==> config.mk <==
export PLATFORM = ihp-sg13g2
export DESIGN_NAME = ram64_arbiter_flat
export DESIGN_NICKNAME = d
export VERILOG_FILES = /design/src/rtl/ram64_arbiter_if.sv /design/src/rtl/ram64_arbiter.sv /design/src/flat_wrapper.sv
export SDC_FILE = /design/constraint.sdc
export NUM_CORES = 1
export LEC_CHECK = 0
export ABC_AREA = 1
export CORE_MARGIN = 30
export CORE_UTILIZATION = 26
export CTS_CLUSTER_SIZE = 7
export DETAILED_ROUTE_END_ITERATION = 8
export DONT_BUFFER_PORTS = 1
export RECOVER_POWER = 25
export SETUP_SLACK_MARGIN = 0.1
export SLEW_MARGIN = 15
export SYNTH_ARGS = -nofsm -noshare
export SYNTH_HDL_FRONTEND = slang
export SYNTH_SLANG_ARGS = --single-unit
==> constraint.sdc <==
create_clock -name clk -period 1 [get_ports clk]
set_clock_uncertainty 0.1 [all_clocks]
set_input_delay 0.1 -clock clk [delete_from_list [all_inputs] [get_ports clk]]
set_output_delay 0.1 -clock clk [all_outputs]
set_load 0.02 [all_outputs]
==> src/rtl/ram64_arbiter_if.sv <==
// Requester and RAM64 port bundle for ram64_arbiter.
// The slave modport is the arbiter side; the master modport is the requester/RAM environment side.
interface ram64_arbiter_if #(
  parameter int DW = 16,
  parameter int AW = 6
);
  logic          req0;
  logic          we0;
  logic [AW-1:0] addr0;
  logic [DW-1:0] wdata0;
  logic          gnt0;
  logic          done0;
  logic [DW-1:0] rdata0;
  logic          req1;
  logic          we1;
  logic [AW-1:0] addr1;
  logic [DW-1:0] wdata1;
  logic          gnt1;
  logic          done1;
  logic [DW-1:0] rdata1;
  logic [DW-1:0] ram_in;
  logic [AW-1:0] ram_address;
  logic          ram_load;
  logic [DW-1:0] ram_out;
  logic          busy;

  modport slave (
    input  req0, we0, addr0, wdata0, req1, we1, addr1, wdata1, ram_out,
    output gnt0, done0, rdata0, gnt1, done1, rdata1,
    output ram_in, ram_address, ram_load, busy
  );

  modport master (
    output req0, we0, addr0, wdata0, req1, we1, addr1, wdata1, ram_out,
    input  gnt0, done0, rdata0, gnt1, done1, rdata1,
    input  ram_in, ram_address, ram_load, busy
  );
endinterface

==> src/rtl/ram64_arbiter.sv <==
// Two-port arbiter/sequencer for a shared 64x16 RAM64 (sync write, comb read).
// Define ARB_FIXED_PRIO_EN for fixed priority (requester 0 wins ties); default is round-robin.
module ram64_arbiter #(
  parameter int DW = 16,
  parameter int AW = 6
) (
  input  logic            clk,
  input  logic            rst_n,
  ram64_arbiter_if.slave  bus
);

  typedef enum logic [1:0] {
    IDLE   = 2'd0,
    ACCESS = 2'd1,
    DONE   = 2'd2
  } state_t;

  state_t        state_r;
  state_t        state_nxt_s;
  logic          take_s;
  logic          win_s;
  logic          sel_we_s;
  logic [AW-1:0] sel_addr_s;
  logic [DW-1:0] sel_wdata_s;
  logic          id_r;
  logic          we_r;
  logic          gnt0_r;
  logic          gnt1_r;
  logic          done0_r;
  logic          done1_r;
  logic          ram_load_r;
  logic          busy_r;
  logic [AW-1:0] ram_address_r;
  logic [DW-1:0] ram_in_r;
  logic [DW-1:0] rdata0_r;
  logic [DW-1:0] rdata1_r;
`ifndef ARB_FIXED_PRIO_EN
  logic          last_r;
`endif

  // Winner selection and mux of the winning command
  always_comb begin
    win_s = 1'b0;
`ifdef ARB_FIXED_PRIO_EN
    if (bus.req0) begin
      win_s = 1'b0;
    end else begin
      win_s = 1'b1;
    end
`else
    if (bus.req0 && bus.req1) begin
      win_s = ~last_r;
    end else if (bus.req1) begin
      win_s = 1'b1;
    end else begin
      win_s = 1'b0;
    end
`endif
    if (win_s) begin
      sel_we_s    = bus.we1;
      sel_addr_s  = bus.addr1;
      sel_wdata_s = bus.wdata1;
    end else begin
      sel_we_s    = bus.we0;
      sel_addr_s  = bus.addr0;
      sel_wdata_s = bus.wdata0;
    end
  end

  // Next-state logic; arbitration happens in both IDLE and DONE
  always_comb begin
    state_nxt_s = state_r;
    take_s      = 1'b0;
    case (state_r)
      IDLE, DONE: begin
        if (bus.req0 || bus.req1) begin
          take_s      = 1'b1;
          state_nxt_s = ACCESS;
        end else begin
          state_nxt_s = IDLE;
        end
      end
      ACCESS: begin
        state_nxt_s = DONE;
      end
      default: begin
        state_nxt_s = IDLE;
      end
    endcase
  end

  // State, latched command and registered outputs
  always_ff @(posedge clk or negedge rst_n) begin
    if (!rst_n) begin
      state_r       <= IDLE;
      id_r          <= 1'b0;
      we_r          <= 1'b0;
      gnt0_r        <= 1'b0;
      gnt1_r        <= 1'b0;
      done0_r       <= 1'b0;
      done1_r       <= 1'b0;
      ram_load_r    <= 1'b0;
      busy_r        <= 1'b0;
      ram_address_r <= {AW{1'b0}};
      ram_in_r      <= {DW{1'b0}};
      rdata0_r      <= {DW{1'b0}};
      rdata1_r      <= {DW{1'b0}};
`ifndef ARB_FIXED_PRIO_EN
      last_r        <= 1'b1;
`endif
    end else begin
      state_r    <= state_nxt_s;
      busy_r     <= (state_nxt_s != IDLE);
      gnt0_r     <= take_s & ~win_s;
      gnt1_r     <= take_s & win_s;
      ram_load_r <= take_s & sel_we_s;
      done0_r    <= (state_r == ACCESS) & ~id_r;
      done1_r    <= (state_r == ACCESS) & id_r;
      if (take_s) begin
        id_r          <= win_s;
        we_r          <= sel_we_s;
        ram_address_r <= sel_addr_s;
        ram_in_r      <= sel_wdata_s;
`ifndef ARB_FIXED_PRIO_EN
        last_r        <= win_s;
`endif
      end
      // Combinational RAM read is captured at the edge ending ACCESS
      if ((state_r == ACCESS) && !we_r) begin
        if (id_r) begin
          rdata1_r <= bus.ram_out;
        end else begin
          rdata0_r <= bus.ram_out;
        end
      end
    end
  end

  assign bus.gnt0        = gnt0_r;
  assign bus.gnt1        = gnt1_r;
  assign bus.done0       = done0_r;
  assign bus.done1       = done1_r;
  assign bus.rdata0      = rdata0_r;
  assign bus.rdata1      = rdata1_r;
  assign bus.ram_load    = ram_load_r;
  assign bus.ram_address = ram_address_r;
  assign bus.ram_in      = ram_in_r;
  assign bus.busy        = busy_r;

endmodule

==> src/flat_wrapper.sv <==
// flat-port wrapper written by rule: the top's interface ports become plain ports
module ram64_arbiter_flat 
#(
  parameter int DW = 16,
  parameter int AW = 6
)
  (clk, rst_n, bus_req0, bus_we0, bus_addr0, bus_wdata0, bus_req1, bus_we1, bus_addr1, bus_wdata1, bus_ram_out, bus_gnt0, bus_done0, bus_rdata0, bus_gnt1, bus_done1, bus_rdata1, bus_ram_in, bus_ram_address, bus_ram_load, bus_busy);
  ram64_arbiter_if #(.DW(DW), .AW(AW)) bus_i ();
  input  logic clk;
  input  logic rst_n;
  input wire logic [$bits(bus_i.req0)-1:0] bus_req0;
  input wire logic [$bits(bus_i.we0)-1:0] bus_we0;
  input wire logic [$bits(bus_i.addr0)-1:0] bus_addr0;
  input wire logic [$bits(bus_i.wdata0)-1:0] bus_wdata0;
  input wire logic [$bits(bus_i.req1)-1:0] bus_req1;
  input wire logic [$bits(bus_i.we1)-1:0] bus_we1;
  input wire logic [$bits(bus_i.addr1)-1:0] bus_addr1;
  input wire logic [$bits(bus_i.wdata1)-1:0] bus_wdata1;
  input wire logic [$bits(bus_i.ram_out)-1:0] bus_ram_out;
  output wire logic [$bits(bus_i.gnt0)-1:0] bus_gnt0;
  output wire logic [$bits(bus_i.done0)-1:0] bus_done0;
  output wire logic [$bits(bus_i.rdata0)-1:0] bus_rdata0;
  output wire logic [$bits(bus_i.gnt1)-1:0] bus_gnt1;
  output wire logic [$bits(bus_i.done1)-1:0] bus_done1;
  output wire logic [$bits(bus_i.rdata1)-1:0] bus_rdata1;
  output wire logic [$bits(bus_i.ram_in)-1:0] bus_ram_in;
  output wire logic [$bits(bus_i.ram_address)-1:0] bus_ram_address;
  output wire logic [$bits(bus_i.ram_load)-1:0] bus_ram_load;
  output wire logic [$bits(bus_i.busy)-1:0] bus_busy;
  assign bus_i.req0 = bus_req0;
  assign bus_i.we0 = bus_we0;
  assign bus_i.addr0 = bus_addr0;
  assign bus_i.wdata0 = bus_wdata0;
  assign bus_i.req1 = bus_req1;
  assign bus_i.we1 = bus_we1;
  assign bus_i.addr1 = bus_addr1;
  assign bus_i.wdata1 = bus_wdata1;
  assign bus_i.ram_out = bus_ram_out;
  assign bus_gnt0 = bus_i.gnt0;
  assign bus_done0 = bus_i.done0;
  assign bus_rdata0 = bus_i.rdata0;
  assign bus_gnt1 = bus_i.gnt1;
  assign bus_done1 = bus_i.done1;
  assign bus_rdata1 = bus_i.rdata1;
  assign bus_ram_in = bus_i.ram_in;
  assign bus_ram_address = bus_i.ram_address;
  assign bus_ram_load = bus_i.ram_load;
  assign bus_busy = bus_i.busy;
  ram64_arbiter #(.DW(DW), .AW(AW)) u_core (.clk(clk), .rst_n(rst_n), .bus(bus_i));
endmodule
==> ihp-sg13g2_excerpts/config.mk <==
# Excerpt of ihp-sg13g2/config.mk
# The design's config.mk overrides what is set with ?=.
export DONT_USE_CELLS += \
sg13g2_lgcp_1 \
sg13g2_sighold \
sg13g2_slgcp_1 \
sg13g2_dfrbp_2
export MIN_ROUTING_LAYER    ?= Metal2
export MAX_ROUTING_LAYER    ?= Metal5
==> ihp-sg13g2_excerpts/tech.lef <==
# Excerpt of ihp-sg13g2/lef/sg13g2_tech.lef
LAYER Metal1
  TYPE ROUTING ;
  DIRECTION HORIZONTAL ;
  PITCH 0.42 ;
  WIDTH 0.16 ;
END Metal1
LAYER Metal2
  TYPE ROUTING ;
  DIRECTION VERTICAL ;
  PITCH 0.48 ;
  WIDTH 0.20 ;
END Metal2
LAYER Metal3
  TYPE ROUTING ;
  DIRECTION HORIZONTAL ;
  PITCH 0.42 ;
  WIDTH 0.20 ;
END Metal3
LAYER Metal4
  TYPE ROUTING ;
  DIRECTION VERTICAL ;
  PITCH 0.48 ;
  WIDTH 0.20 ;
END Metal4
LAYER Metal5
  TYPE ROUTING ;
  DIRECTION HORIZONTAL ;
  PITCH 0.42 ;
  WIDTH 0.20 ;
END Metal5
# Excerpt of ihp-sg13g2/lef/sg13g2_stdcell.lef
SITE CoreSite
  CLASS CORE ;
  SIZE 0.48 BY 3.78 ;
END CoreSite
==> ihp-sg13g2_excerpts/setRC.tcl <==
# Excerpt of ihp-sg13g2/setRC.tcl
# kohm/um and pF/um, for estimates until the routed wires are extracted.
set_layer_rc -layer Metal2 -resistance 2.53519E-03 -capacitance 1.69121E-04
set_layer_rc -layer Metal3 -resistance 1.54329E-03 -capacitance 1.82832E-04
set_layer_rc -layer Metal4 -resistance 6.31424E-04 -capacitance 1.66454E-04
set_layer_rc -layer Metal5 -resistance 6.84051E-04 -capacitance 8.57431E-05
set_wire_rc -signal -resistance 2.07259E-03 -capacitance 1.73072E-04
set_wire_rc -clock -resistance 2.48603E-03 -capacitance 1.44812E-04
==> ihp-sg13g2_excerpts/cells.lib <==
/* Excerpt of the cell library that the flow read, with its values unchanged. Cells: for some kinds
   of gate, the type with the most total area after synthesis of the first run. It also covers part
   of the worst setup path after synthesis of the first run. Delay tables are given for some arcs of
   that path. The other tables are samples, cut to their first index points. Everything else is left
   out. */
/* ihp-sg13g2/lib/sg13g2_stdcell_typ_1p20V_25C.lib */
library (sg13g2_stdcell_typ_1p20V_25C) {
  delay_model : table_lookup;
  capacitive_load_unit (1,pf);
  leakage_power_unit : "1pW";
  time_unit : "1ns";
  voltage_unit : "1V";
  input_threshold_pct_fall : 50;
  input_threshold_pct_rise : 50;
  nom_temperature : 25;
  nom_voltage : 1.2;
  output_threshold_pct_fall : 50;
  output_threshold_pct_rise : 50;
  slew_lower_threshold_pct_fall : 20;
  slew_lower_threshold_pct_rise : 20;
  slew_upper_threshold_pct_fall : 80;
  slew_upper_threshold_pct_rise : 80;
  operating_conditions (sg13g2_stdcell_typ_1p20V_25C) {
    process : 1;
    temperature : 25;
    voltage : 1.2;
  }
  power_lut_template (POWER_7x7ds1) {
    variable_1 : input_transition_time;
    variable_2 : total_output_net_capacitance;
  }
  lu_table_template (TIMING_DELAY_7x7ds1) {
    variable_1 : input_net_transition;
    variable_2 : total_output_net_capacitance;
  }
  power_lut_template (passive_POWER_7x1ds1) {
    variable_1 : input_transition_time;
  }
  cell (sg13g2_buf_8) {
    area : 23.5872;
    cell_leakage_power : 692.69;
    pin (X) {
      direction : "output";
      function : "A";
    }
    pin (A) {
      direction : "input";
      capacitance : 0.00856578;
    }
  }
  cell (sg13g2_dfrbpq_1) {
    area : 48.9888;
    cell_leakage_power : 510.516;
    pin (Q) {
      direction : "output";
      function : "IQ";
    }
    pin (CLK) {
      direction : "input";
      capacitance : 0.00276968;
      internal_power () {
        rise_power (passive_POWER_7x1ds1) {
          index_1 ("0.0186, 0.0966, 0.174");
          values ( \
            "0.0110468, 0.0106605, 0.0106869" \
          );
        }
      }
    }
    pin (D) {
      direction : "input";
      capacitance : 0.00141962;
    }
    pin (RESET_B) {
      direction : "input";
      capacitance : 0.00508666;
    }
    ff (IQ,IQN) {
      clear : "RESET_B'";
      clocked_on : "CLK";
      next_state : "D";
    }
  }
  cell (sg13g2_inv_1) {
    area : 5.4432;
    cell_leakage_power : 63.0032;
    pin (Y) {
      direction : "output";
      function : "!(A)";
    }
    pin (A) {
      direction : "input";
      capacitance : 0.00286745;
    }
  }
  cell (sg13g2_inv_8) {
    area : 18.144;
    pin (Y) {
      direction : "output";
      function : "!(A)";
      timing () {
        related_pin : "A";
        timing_sense : negative_unate;
        timing_type : combinational;
        cell_rise (TIMING_DELAY_7x7ds1) {
          index_1 ("0.0186, 0.0966, 0.174, 0.3294, 0.6408, 1.263, 2.5074");
          index_2 ("0.001, 0.1872, 0.312, 0.5184, 0.864, 1.44, 2.4");
          values ( \
            "0.0163317, 0.0846279, 0.12808, 0.199868, 0.319812, 0.520044, 0.853016", \
            "0.0300496, 0.127015, 0.172225, 0.244338, 0.364367, 0.565383, 0.897713", \
            "0.0366033, 0.160663, 0.211124, 0.285928, 0.406703, 0.606652, 0.940107", \
            "0.0441293, 0.212411, 0.276005, 0.363332, 0.492021, 0.694798, 1.02802", \
            "0.0523154, 0.28743, 0.373348, 0.487656, 0.642536, 0.864862, 1.20697", \
            "0.0593359, 0.384414, 0.507394, 0.663035, 0.869787, 1.14378, 1.53119", \
            "0.062054, 0.504316, 0.679407, 0.904246, 1.1909, 1.56416, 2.05753" \
          );
        }
      }
    }
    pin (A) {
      direction : "input";
      capacitance : 0.0224507;
    }
  }
  cell (sg13g2_nand3_1) {
    area : 9.072;
    cell_leakage_power : 87.1848;
    pin (Y) {
      direction : "output";
      function : "!(A*B*C)";
      timing () {
        related_pin : "C";
        timing_sense : negative_unate;
        timing_type : combinational;
        cell_fall (TIMING_DELAY_7x7ds1) {
          index_1 ("0.0186, 0.0966, 0.174, 0.3294, 0.6408, 1.263, 2.5074");
          index_2 ("0.001, 0.0234, 0.039, 0.0648, 0.108, 0.18, 0.3");
          values ( \
            "0.0571511, 0.192513, 0.285443, 0.439264, 0.696317, 1.12471, 1.839", \
            "0.0828929, 0.223763, 0.317191, 0.471129, 0.728545, 1.15743, 1.87152", \
            "0.099889, 0.250183, 0.344842, 0.499122, 0.756678, 1.18554, 1.8998", \
            "0.123249, 0.295429, 0.395541, 0.55316, 0.811579, 1.24064, 1.95658", \
            "0.153729, 0.37037, 0.482429, 0.65214, 0.919915, 1.35218, 2.06685", \
            "0.191117, 0.4857, 0.621321, 0.817591, 1.11162, 1.56554, 2.29138", \
            "0.248953, 0.650458, 0.832689, 1.07665, 1.42319, 1.93123, 2.70611" \
          );
        }
      }
      internal_power () {
        related_pin : "C";
        rise_power (POWER_7x7ds1) {
          index_1 ("0.0186, 0.0966, 0.174");
          index_2 ("0.001, 0.0234");
          values ( \
            "0.00232837, 0.00234017", \
            "0.00211818, 0.00223454", \
            "0.00217747, 0.0021787" \
          );
        }
      }
    }
    pin (A) {
      direction : "input";
      capacitance : 0.00287977;
    }
    pin (B) {
      direction : "input";
      capacitance : 0.00300949;
    }
    pin (C) {
      direction : "input";
      capacitance : 0.00297917;
    }
  }
  cell (sg13g2_o21ai_1) {
    area : 9.072;
    cell_leakage_power : 126.64;
    pin (Y) {
      direction : "output";
      function : "!((A1+A2)*B1)";
    }
    pin (A1) {
      direction : "input";
      capacitance : 0.00337155;
    }
    pin (A2) {
      direction : "input";
      capacitance : 0.0033406;
    }
    pin (B1) {
      direction : "input";
      capacitance : 0.00320963;
    }
  }
}
# Use of the excerpt's cells after synthesis of the first run
# synth_cell_usage
lib_cell,n,area_um2
dfrbpq_1,65,3184.3
nand3_1,48,435.5
o21ai_1,34,308.4
buf_8,6,141.5
inv_1,20,108.9
inv_8,2,36.3
types not in the excerpt (13),105,1066.9
total,280,5281.7

# Cell delays on the worst setup path before layout of the first run
# No wires, ideal clock.
# synth_launch
kind,register to register
launch_clk_at_ns,0.0000
# synth_path_arcs
lib_cell,arc,edge_in_out,input_transition_ns,fanout,load_pF,cell_delay_ns
dfrbpq_1,CLK to Q,rise to fall,0.0000,1,0.0220,0.1968
inv_8,A to Y,fall to rise,0.0748,10,0.0344,0.0422
nor2b_2,B_N to Y,rise to rise,0.0346,1,0.0087,0.1092
buf_8,A to X,rise to rise,0.0548,10,0.0621,0.0975
inv_8,A to Y,rise to fall,0.0452,6,0.0449,0.0368
buf_16,A to X,fall to fall,0.0276,10,0.0550,0.0770
nand2_2,A to Y,fall to rise,0.0265,1,0.0031,0.0255
nand3_1,C to Y,rise to fall,0.0330,1,0.0014,0.0645
# synth_path_end
t_arrival_ns,0.6495
required_ns,0.7747
slack_ns,0.1252

==> results by group, run 1 <==
Detailed routing
  • DR vias/cell: 6.39
  • Final wirelength: 15400 µm
  • Initial drt markers: 159
  • WL/cell: 38.5 µm
  • Remaining DRCs: 0
  • DR vias: 2555
  • Drt first pass iters: 4
  • Final ANT Viol Nets: 0

Global route
  • Largest net degree at the start of global routing: 66
  • Grt total ovfl: 0
  • Total global-route track usage: 0.0494
  • First-pass GRT wire length: around 22000 µm
  • Vias in the first global route: 2515
  • Initial antenna violation count: 0

Run status
  • Status: finished with violations
  • Failing checks: hold timing, fanout limit

Min path
  • Min-delay worst type: input port to async pin

Layout
  • Final core occ: 0.382
  • Final std cells w/o fill: 400
  • Share of layout cells above drive strength 1: 0.210
  • Inserted Diodes: 0
  • Commonest cells after routing, fill and taps aside: dfrbpq_1, dlygate4sd3_1, nand3_1
  • Nets@finish: 453
  • Post-route design area: 7600 µm²
  • Multi-input combinational cell area: between 1500 and 2000 µm²
  • Commonest non-fill, non-tap cell in the layout: dfrbpq_1
  • Area grow syn2layout: 43.9%
  • Register Area: between 3000 and 4000 µm²
  • Fill cells: 1185

Pwr
  • VDD IR max: 10.4 mV
  • P per Cell Area: 1370 nW/µm²
  • Leak pwr: 847 nW

Placement
  • HPWL after detailed placement: roughly 11000 µm
  • Placed Cells incl. Taps: roughly 290
  • Port bufs: 0
  • GPL Wtd Cong: approximately 0.54
  • Cell Area, Placed: 5250 µm²

Floorplan
  • Number of top-level pins: around 130
  • Die area: 41000 µm²
  • Die Ht: 203 µm
  • Site Rows: 37
  • Initial Util: 0.266
  • Core area: 19900 µm²
  • Tap cells: 0
  • Chip width: 203 µm

Clocking
  • Clk pin slew, worst setup/hold paths: 0.03 ns
  • Clock Tree Root: buf_8
  • CTS buffer count: 17
  • Worst skew pair latency: 0.29 ns
  • H-tree depth: 4
  • Clock sink count: 65
  • Maximum root-to-sink buffer count: 2
  • CTS tree: done

Timing
  • Final setup violation count: 0
  • Unrepaired setup endpoints after global routing: yes
  • Slew Limit Headroom: 0.930
  • Pins over their fanout limit: 1
  • Max Slew Vio Count: 0
  • Hold WS: -0.182 ns
  • Tmin final: 0.942 ns
  • Setup TNS: 0 ns
  • Final period util: 0.942
  • Fin. Hold Viols: 91
  • Fmax: about 1100 MHz
  • Worst-Margin Slew: ~0.18 ns

Synth
  • YS warnings: 1
  • Syn_nets: 346
  • Cells after synthesis: 280
  • Register area share after synthesis: 0.603
  • Register bit total from synthesis: 65
  • Synthesized area per cell: 18.9 µm²
  • Synth unique cells: 19
  • Area of the mapped netlist: ~5300 µm²

Critical path
  • CP arrival: 1.00 ns
  • Worst-path fanout max: 6
  • Required @ worst endpoint: 1.06 ns
  • Setup crit start kind: flip-flop
  • Critical path endpoint category: flip-flop
  • Critical setup path kind: flip-flop to flip-flop

Run
  • Max Cap Viol: 0
-- through the flow --
stage	power [mW]	worst slack, ns
floorplan	6.19	0.125
global placement	6.58	-0.00476
detailed placement	6.63	-0.0159
CTS	10.4	0.0603
global route	10.8	0.0237
finish	10.4	0.0581
-- synth_stat cells (all sizes together) --
library cell	number	area, µm²
nor3	2	25.4
o21ai	34	308
nor2b	1	12.7
nand3	48	435
nor2	2	21.8
dfrbpq	65	3180
nand4	23	250
nand2	60	515
nand2b	1	9.07
buf	21	367
inv	23	152
-- critical path, cell delays in order (launching register included) --
cell and delay [ns]:
dfrbpq_2 0.21, inv_8 0.04, nor2_2 0.05, nand3_1 0.11, buf_8 0.13, buf_2 0.09
o21ai_1 0.08
-- final timing paths --
| kind | from | end | slack [ns] | cells after the start |
|---|---|---|---|---|
| min in group clk | bus_req1 | u_core.bus.gnt1 | -0.17 | 2 |
| max in group asynchronous | rst_n | u_core.bus.rdata0[9] | 0.93 | 0 |
| hold / removal | rst_n | u_core.bus.ram_in[11] | -0.18 | 0 |
| hold reg to reg | u_core.state_r[1] | u_core.bus.done1 | 0.18 | 1 |
| setup / recovery | u_core.state_r[0] | u_core.bus.rdata1[3] | 0.06 | 6 |
| setup reg to reg | u_core.state_r[0] | u_core.bus.rdata1[3] | 0.06 | 6 |
-- state kept, by name (all words and copies together), names as in the netlist --
name,count
u_core.bus.gnt1,1
u_core.bus.ram_load,1
u_core.bus.done0,1
u_core.bus.rdata1,16
u_core.bus.ram_in,16
u_core.last_r,1
u_core.state_r,2
u_core.bus.ram_address,6
u_core.we_r,1
u_core.bus.done1,1
u_core.bus.rdata0,16
u_core.bus.busy,1
u_core.id_r,1
u_core.bus.gnt0,1
-- layer usage --
layer	wire, µm	up-vias	global-route usage
Metal5	18	-	0
Metal4	407	4	0
Metal3	5900	78	0.0662
Metal2	9070	1236	0.140
Metal1	-	1237	-
-- cell families (layout without fill, tap and decap cells) --
logic type,after synthesis,count (layout),share of synthesized area
AOI/OAI and AO/OA,34,34,0.0584
and+or+nand+nor,137,137,0.240
buffers and inverters,44,164,0.0982
DFF,65,65,0.603
-- power breakdown --
group          switching (mW)  internal, mW
registers                1.01          4.73
clock network           0.996          2.43
logic                   0.549         0.665
total                    2.55          7.83
-- layout make-up --
class,count,area share
sequential,65,0.419
multi-input combinational,171,0.211
inverter,23,0.0222
timing repair buffer,109,0.238
clock buffer,17,0.0986
clock inverter,15,0.0107
-- what timing repair did --
action                     4_1_cts  5_1_grt
cloned                           0        0
hold endpoints to repair       123       93
setup buffers                   13        5
setup endpoints to repair       57       59
resized for setup               29       17
hold buffers                    61        1
pin swaps                       17       15
Note: power is estimated with default switching activity, not from simulation.
==> inputs of run 2 (changes only) <==
--- a/config.mk
+++ b/config.mk
@@ -6,13 +6,13 @@
 export NUM_CORES = 1
 export LEC_CHECK = 0
 export ABC_AREA = 1
+export CORE_ASPECT_RATIO = 0.6
 export CORE_MARGIN = 30
 export CORE_UTILIZATION = 26
 export CTS_CLUSTER_SIZE = 7
 export DETAILED_ROUTE_END_ITERATION = 8
 export DONT_BUFFER_PORTS = 1
 export RECOVER_POWER = 25
-export SETUP_SLACK_MARGIN = 0.1
 export SLEW_MARGIN = 15
 export SYNTH_ARGS = -nofsm -noshare
 export SYNTH_HDL_FRONTEND = slang
==> run 2 against run 1 <==
Effect of this change: the run ends with hold timing, fanout limit, setup timing unresolved; first-iteration DRC count decreased by 12%; maximum frequency decreased by 8.7%; via count is 1.6% higher; sequential power about the same; sequential share of layout area is 0.15 points higher; largest power group unchanged.
==> results by group, run 2 (synthesized netlist as in run 1, its figures left out) <==
Timing
  • Worst-Margin Slew: 0.168 ns (was 0.176 ns)
  • Fmax: 970 MHz (was 1060 MHz)
  • Tmin final: 1.03 ns (was 0.942 ns)
  • Worst setup margin: -0.0314 ns (was 0.0581 ns)
  • Final period util: 1.03 (was 0.942)
  • Final setup violation count: 1 (was 0)
  • Max Slew Vio Count: 0 (unchanged)
  • Hold WS: -0.188 ns (was -0.182 ns)
  • Slew Limit Headroom: 0.933 (was 0.930)
  • Setup TNS: -0.0314 ns (was 0 ns)
  • Fin. Hold Viols: 91 (unchanged)
  • Unrepaired setup endpoints after global routing: yes (unchanged)
  • Pins over their fanout limit: 1 (unchanged)

Global route
  • Largest net degree at the start of global routing: 66 (unchanged)
  • Grt total ovfl: 0 (unchanged)
  • Initial antenna violation count: 0 (unchanged)
  • Vias in the first global route: 2596 (was 2515)
  • Total global-route track usage: 0.0483 (was 0.0494)
  • First-pass GRT wire length: 21300 µm (was 21700 µm)

Critical path
  • Critical path endpoint category: flip-flop (unchanged)
  • Reg2Reg Setup Slack: -0.03 ns (was 0.06 ns)
  • Setup crit start kind: flip-flop (unchanged)
  • CP arrival: 1.07 ns (was 1.00 ns)
  • FF-to-FF path depth: 6 (unchanged)
  • Worst flop-to-flop path endpoint: u_core.bus.rdata0[11] (was u_core.bus.rdata1[3])
  • Critical setup path kind: flip-flop to flip-flop (unchanged)
  • Worst reg2reg path startpoint: u_core.state_r[0] (unchanged)
  • CP Launch Point: u_core.state_r[0] (unchanged)
  • Required @ worst endpoint: 1.04 ns (was 1.06 ns)
  • Worst-path fanout max: 6 (unchanged)

Floorplan
  • Initial Util: 0.263 (was 0.266)
  • Die Ht: 170 µm (was 203 µm)
  • Tap cells: 0 (unchanged)
  • Die area: 41600 µm² (was 41000 µm²)
  • Site Rows: 29 (was 37)
  • Chip width: 244 µm (was 203 µm)
  • Core area: 20100 µm² (was 19900 µm²)
  • Number of top-level pins: 126 (unchanged)

Layout
  • Register Area: 3190 µm² (unchanged)
  • Inserted Diodes: 0 (unchanged)
  • Nets@finish: 456 (was 453)
  • Commonest cells after routing, fill and taps aside: dlygate4sd3_1, dfrbpq_1, nand3_1 (was dfrbpq_1, dlygate4sd3_1, nand3_1)
  • Fill cells: 1217 (was 1185)
  • Multi-input combinational cell area: 1590 µm² (was 1600 µm²)
  • Final core occ: 0.377 (was 0.382)
  • Share of layout cells above drive strength 1: 0.203 (was 0.210)
  • Area grow syn2layout: 43.4% (was 43.9%)
  • Commonest non-fill, non-tap cell in the layout: dlygate4sd3_1 (was dfrbpq_1)

Clocking
  • Clk pin slew, worst setup/hold paths: 0.03 ns (about the same)
  • Worst skew pair latency: 0.29 ns (about the same)
  • Clock sink count: 65 (unchanged)
  • Hold Buf Count CTS: 64 (was 61)
  • CTS tree: done (unchanged)
  • Maximum root-to-sink buffer count: 2 (unchanged)
  • Clock Tree Root: buf_8 (unchanged)
  • H-tree depth: 4 (unchanged)
  • CTS buffer count: 17 (unchanged)

Placement
  • GPL Wtd Cong: 0.496 (was 0.541)
  • Port bufs: 0 (unchanged)
  • HPWL after detailed placement: 11000 µm (was 10700 µm)

Pwr
  • P per Cell Area: 1370 nW/µm² (about the same)
  • Tot Pwr: 10.4 mW (about the same)
  • Leak pwr: 857 nW (was 847 nW)
  • VDD IR max: 7.09 mV (was 10.4 mV)

Detailed routing
  • WL/cell: 38.1 µm (was 38.5 µm)
  • Drt first pass iters: 4 (unchanged)
  • Remaining DRCs: 0 (unchanged)
  • Final ANT Viol Nets: 0 (unchanged)
  • DR vias/cell: 6.44 (was 6.39)
  • Initial drt markers: 140 (was 159)
  • DR vias: 2595 (was 2555)
  • Final wirelength: 15400 µm (about the same)

Min path
  • Min-delay worst type: input port to async pin (unchanged)

Run status
  • Status: finished with violations (unchanged)
  • Failing checks: hold timing, fanout limit, setup timing (was hold timing, fanout limit)

Run
  • Max Cap Viol: 0 (unchanged)
-- run 2: cell count changes in the layout (fill, tap and decap cells not counted), moves of 2 or more --
cell,previous run,this run
buf_8,8,14
buf_4,9,5
buf_16,23,20
dlygate4sd3_1,62,64
nand2_1,32,34
nand2_2,28,26
-- run 2: worst max-delay path by stage --
| stage | cells past startpoint | end | slack [ns] |
|---|---|---|---|
| 2_1_floorplan | 7 | u_core.bus.ram_address[4] | 0.13 |
| 3_3_place_gp | 7 | u_core.bus.rdata0[2] | -0.02 |
| 3_5_place_dp | 8 | u_core.bus.rdata1[9] | -0.03 |
| 4_1_cts | 7 | u_core.bus.rdata1[13] | 0.01 |
| 5_1_grt | 6 | u_core.bus.rdata0[11] | -0.07 |
| 6_report | 6 | u_core.bus.rdata0[11] | -0.03 |
-- run 2: repair_timing --
| action | in CTS | in global routing |
|---|---|---|
| resized for setup | 1 | 27 |
| hold endpoints to repair | 124 | 91 |
| pin swaps | 0 | 10 |
| endpoints found under the setup margin | 7 | 39 |
| setup buffers | 0 | 12 |
-- run 2: report_power, final --
part | switching, mW | internal (mW)
registers | 1.03 | 4.73
logic | 0.542 | 0.664
clock network | 0.988 | 2.43
-- run 2: routing by layer --
metal / wire length (µm) / vias up / GRT usage
Metal3: 5480 / 110 / 0.0644
Metal5: 0 / - / 0
Metal1: - / 1238 / -
Metal2: 8850 / 1247 / 0.134
Metal4: 1030 / 0 / 0.00338
-- run 2: cell type report --
cell class / count / area share
Sequential cell: 65 / 0.421
Timing Repair Buffer: 112 / 0.239
Multi-Input combinational cell: 171 / 0.210
Clock buffer: 17 / 0.0989
Inverter: 23 / 0.0201
Clock inverter: 15 / 0.0108
-- run 2: critical path: stages, from the launching register on --
cell and delay [ns]:
dfrbpq_2 0.21, inv_8 0.04, nor3_2 0.12, nand2_2 0.12, buf_8 0.11, buf_16 0.07
o21ai_1 0.12
-- run 2: per-stage QoR --
stage / std cells / worst slack, ns / instance area (µm²)
floorplan: 280 / 0.125 / 5280
global placement: 296 / -0.0241 / 5390
detailed placement: 296 / -0.0319 / 5390
CTS: 392 / 0.0107 / 7270
global route: 403 / -0.0746 / 7570
finish: 403 / -0.0314 / 7570
==> inputs of run 3 (changes only) <==
--- a/config.mk
+++ b/config.mk
@@ -5,14 +5,12 @@
 export SDC_FILE = /design/constraint.sdc
 export NUM_CORES = 1
 export LEC_CHECK = 0
-export ABC_AREA = 1
 export CORE_ASPECT_RATIO = 0.6
 export CORE_MARGIN = 30
 export CORE_UTILIZATION = 26
 export CTS_CLUSTER_SIZE = 7
 export DETAILED_ROUTE_END_ITERATION = 8
 export DONT_BUFFER_PORTS = 1
-export RECOVER_POWER = 25
 export SLEW_MARGIN = 15
 export SYNTH_ARGS = -nofsm -noshare
 export SYNTH_HDL_FRONTEND = slang
==> run 3 against run 2 <==
Effect of this change: the flow still finishes with violations (hold timing, fanout limit, setup timing); total power down 2.5%; highest routed layer unchanged; setup slack better by 0.018 ns; die area down 4.5%; critical path type unchanged.
==> results by group, run 3 <==
Layout
  • Commonest non-fill, non-tap cell in the layout: nand3_1 (was dlygate4sd3_1)
  • Final core occ: 0.373 (was 0.377)
  • Inserted Diodes: 0 (unchanged)
  • Commonest cells after routing, fill and taps aside: nand3_1, dfrbpq_1, dlygate4sd3_1 (was dlygate4sd3_1, dfrbpq_1, nand3_1)
  • Post-route design area: 7020 µm² (was 7570 µm²)
  • Share of layout cells above drive strength 1: 0.119 (was 0.203)
  • Area grow syn2layout: 42.0% (was 43.4%)
  • Nets@finish: 390 (was 456)

Synth
  • Most used DFF post-synth: dfrbpq_1 (unchanged)
  • Synthesized area per cell: 22.1 µm² (was 18.9 µm²)
  • Cell taking the most area after synthesis: dfrbpq_1 (unchanged)
  • Register bit total from synthesis: 65 (unchanged)
  • Synth unique cells: 16 (was 19)
  • Commonest cells post-synth: nand3_1, dfrbpq_1, mux2_1, o21ai_1, buf_1 (was dfrbpq_1, nand3_1, nand2_1, o21ai_1, nand4_1)
  • Register area share after synthesis: 0.644 (was 0.603)
  • Most area-consuming cells after synthesis: dfrbpq_1, nand3_1, mux2_1 (was dfrbpq_1, nand3_1, o21ai_1)
  • Count leader, synth: nand3_1 (was dfrbpq_1)
  • Top cell type's share of synthesized area: 0.644 (was 0.603)
  • YS warnings: 1 (unchanged)
  • Area of the mapped netlist: 4940 µm² (was 5280 µm²)
  • Syn_nets: 290 (was 346)
  • Cells after synthesis: 224 (was 280)

Critical path
  • CP delay by family, top: simple AND/OR/NAND/NOR gates (unchanged)
  • Slowest stage delay, CP: 0.17 ns (was 0.21 ns)
  • Critical path endpoint category: flip-flop (unchanged)
  • Setup crit start kind: flip-flop (unchanged)
  • Worst flop-to-flop path endpoint: u_core.bus.rdata0[7] (was u_core.bus.rdata0[11])
  • Reg2Reg Setup Slack: -0.01 ns (was -0.03 ns)
  • Worst reg2reg path startpoint: u_core.state_r[1] (was u_core.state_r[0])
  • CP arrival: 1.08 ns (was 1.07 ns)
  • FF-to-FF path depth: 5 (was 6)
  • Slowest-stage cell, CP: dfrbpq_1 (was dfrbpq_2)
  • Worst-path fanout max: 6 (unchanged)
  • WP buf/inv: 2 (was 3)
  • Critical setup path kind: flip-flop to flip-flop (unchanged)
  • Cell Chain, Critical Path: nand2b_2 > nor3_2 > buf_1 > buf_8 > mux2_1 (was inv_8 > nor3_2 > nand2_2 > buf_8 > buf_16 > o21ai_1)
  • Required @ worst endpoint: 1.07 ns (was 1.04 ns)

Detailed routing
  • Wl on Metal2: 7340 µm (was 8850 µm)
  • DR vias/cell: 6.34 (was 6.44)
  • Remaining DRCs: 0 (unchanged)
  • Final ANT Viol Nets: 0 (unchanged)
  • Initial drt markers: 59 (was 140)
  • DR vias: 2138 (was 2595)
  • Metal3 WL post-DR: 7080 µm (was 5480 µm)
  • Final wirelength: 14500 µm (was 15400 µm)
  • Max Used Layer: Metal4 (unchanged)
  • Drt first pass iters: 3 (was 4)
  • Routed wl Metal4: 31 µm (was 1030 µm)
  • WL/cell: 42.9 µm (was 38.1 µm)

Global route
  • Vias in the first global route: 2348 (was 2596)
  • Largest net degree at the start of global routing: 66 (unchanged)
  • Total global-route track usage: 0.0484 (was 0.0483)
  • Initial antenna violation count: 0 (unchanged)
  • First-pass GRT wire length: 20500 µm (was 21300 µm)
  • Grt total ovfl: 0 (unchanged)

Floorplan
  • Core area: 18800 µm² (was 20100 µm²)
  • Chip width: 238 µm (was 244 µm)
  • Site Rows: 28 (was 29)
  • Tap cells: 0 (unchanged)
  • Number of top-level pins: 126 (unchanged)
  • Initial Util: 0.263 (about the same)
  • Die Ht: 167 µm (was 170 µm)
  • Die area: 39700 µm² (was 41600 µm²)

Timing
  • Slew Limit Headroom: 0.878 (was 0.933)
  • Hold WS: -0.186 ns (was -0.188 ns)
  • Max Slew Vio Count: 0 (unchanged)
  • Fmax: 987 MHz (was 970 MHz)
  • Final period util: 1.01 (was 1.03)
  • Final setup violation count: 13 (was 1)
  • Worst setup margin: -0.0130 ns (was -0.0314 ns)
  • Pins over their fanout limit: 1 (unchanged)
  • Worst-Margin Slew: 0.306 ns (was 0.168 ns)
  • Tmin final: 1.01 ns (was 1.03 ns)
  • Unrepaired setup endpoints after global routing: yes (unchanged)
  • Fin. Hold Viols: 65 (was 91)

Clocking
  • Worst skew pair latency: 0.29 ns (about the same)
  • Maximum root-to-sink buffer count: 2 (unchanged)
  • CTS tree: done (unchanged)
  • CTS buffer count: 17 (unchanged)
  • Clock sink count: 65 (unchanged)
  • Clk pin slew, worst setup/hold paths: 0.03 ns (about the same)
  • H-tree depth: 4 (unchanged)
  • Clock Tree Root: buf_8 (unchanged)

Pwr
  • P per Cell Area: 1440 nW/µm² (was 1370 nW/µm²)
  • Leak pwr: 807 nW (was 857 nW)
  • VDD IR max: 10.4 mV (was 7.09 mV)

Placement
  • HPWL after detailed placement: 10800 µm (was 11000 µm)
  • Cell Area, Placed: 5080 µm² (was 5390 µm²)
  • Port bufs: 0 (unchanged)
  • GPL Wtd Cong: 0.583 (was 0.496)

Run status
  • Failing checks: hold timing, fanout limit, setup timing (unchanged)
  • Status: finished with violations (unchanged)

Min path
  • Min-delay worst type: input port to async pin (unchanged)

Run
  • Max Cap Viol: 0 (unchanged)
-- run 3: cell families (layout without fill, tap and decap cells) --
| logic type | Yosys count | count (layout) | synth area share |
|---|---|---|---|
| AOI/OAI and AO/OA | 25 | 25 | 0.0473 |
| muxes | 32 | 32 | 0.117 |
| and+or+nand+nor | 84 | 84 | 0.156 |
| DFF | 65 | 65 | 0.644 |
| buffers and inverters | 18 | 131 | 0.0352 |
-- run 3: final cells by class --
| class | instances | area, µm² |
|---|---|---|
| sequential | 65 | 3190 |
| clock inverter | 15 | 81.6 |
| multi-input combinational | 141 | 1590 |
| timing repair buffer | 96 | 1390 |
| inverter | 3 | 16.3 |
| fill | 1120 | 11800 |
| clock buffer | 17 | 749 |
-- run 3: per-layer routing --
metal,GRT usage,vias up
Metal4,0,0
Metal2,0.112,1051
Metal1,-,1070
Metal5,0,-
Metal3,0.0848,17
-- run 3: worst max-delay path by stage --
| stage | start | endpoint | cells after the start | slack [ns] |
|---|---|---|---|---|
| 2_1_floorplan | u_core.state_r[0] | u_core.bus.rdata0[0] | 5 | -0.11 |
| 5_1_grt | u_core.state_r[1] | u_core.bus.rdata1[4] | 4 | -0.06 |
| 3_5_place_dp | bus_req0 | u_core.bus.ram_address[0] | 4 | -0.05 |
| 6_report | u_core.state_r[1] | u_core.bus.rdata0[7] | 5 | -0.01 |
| 3_3_place_gp | bus_req0 | u_core.bus.ram_address[4] | 4 | -0.06 |
| 4_1_cts | u_core.state_r[0] | u_core.bus.rdata1[4] | 4 | -0.02 |
-- run 3: timing repair --
action                                 CTS  global route
setup buffers                            0             3
pin swaps                                0             1
endpoints found under the hold margin  121            67
gates cloned                             0             0
gates resized for setup                  4             9
hold buffers                            62             1
setup endpoints to repair               32            55
-- run 3: where the power goes --
group | total (mW) | internal (mW) | switching, mW
Clock | 3.42 | 2.43 | 0.989
Combinational | 1.00 | 0.650 | 0.349
Sequential | 5.71 | 4.72 | 0.989
Total | 10.1 | 7.81 | 2.33
-- run 3: worst register-to-register path, stage by stage (launching register included) --
cell,delay (ns)
dfrbpq_1,0.17
nand2b_2,0.14
nor3_2,0.13
buf_1,0.11
buf_8,0.09
mux2_1,0.15
-- run 3: stage by stage --
step,std cells,hold slack [ns],power [mW],setup WS [ns],TNS (ns)
floorplan,224,0.0970,6.11,-0.109,-2.26
global placement,239,0.119,6.55,-0.0559,-0.509
detailed placement,239,0.126,6.58,-0.0535,-0.914
CTS,333,-0.179,10.2,-0.0246,-0.406
global route,337,-0.173,10.5,-0.0563,-1.13
finish,337,-0.186,10.1,-0.0130,-0.0874
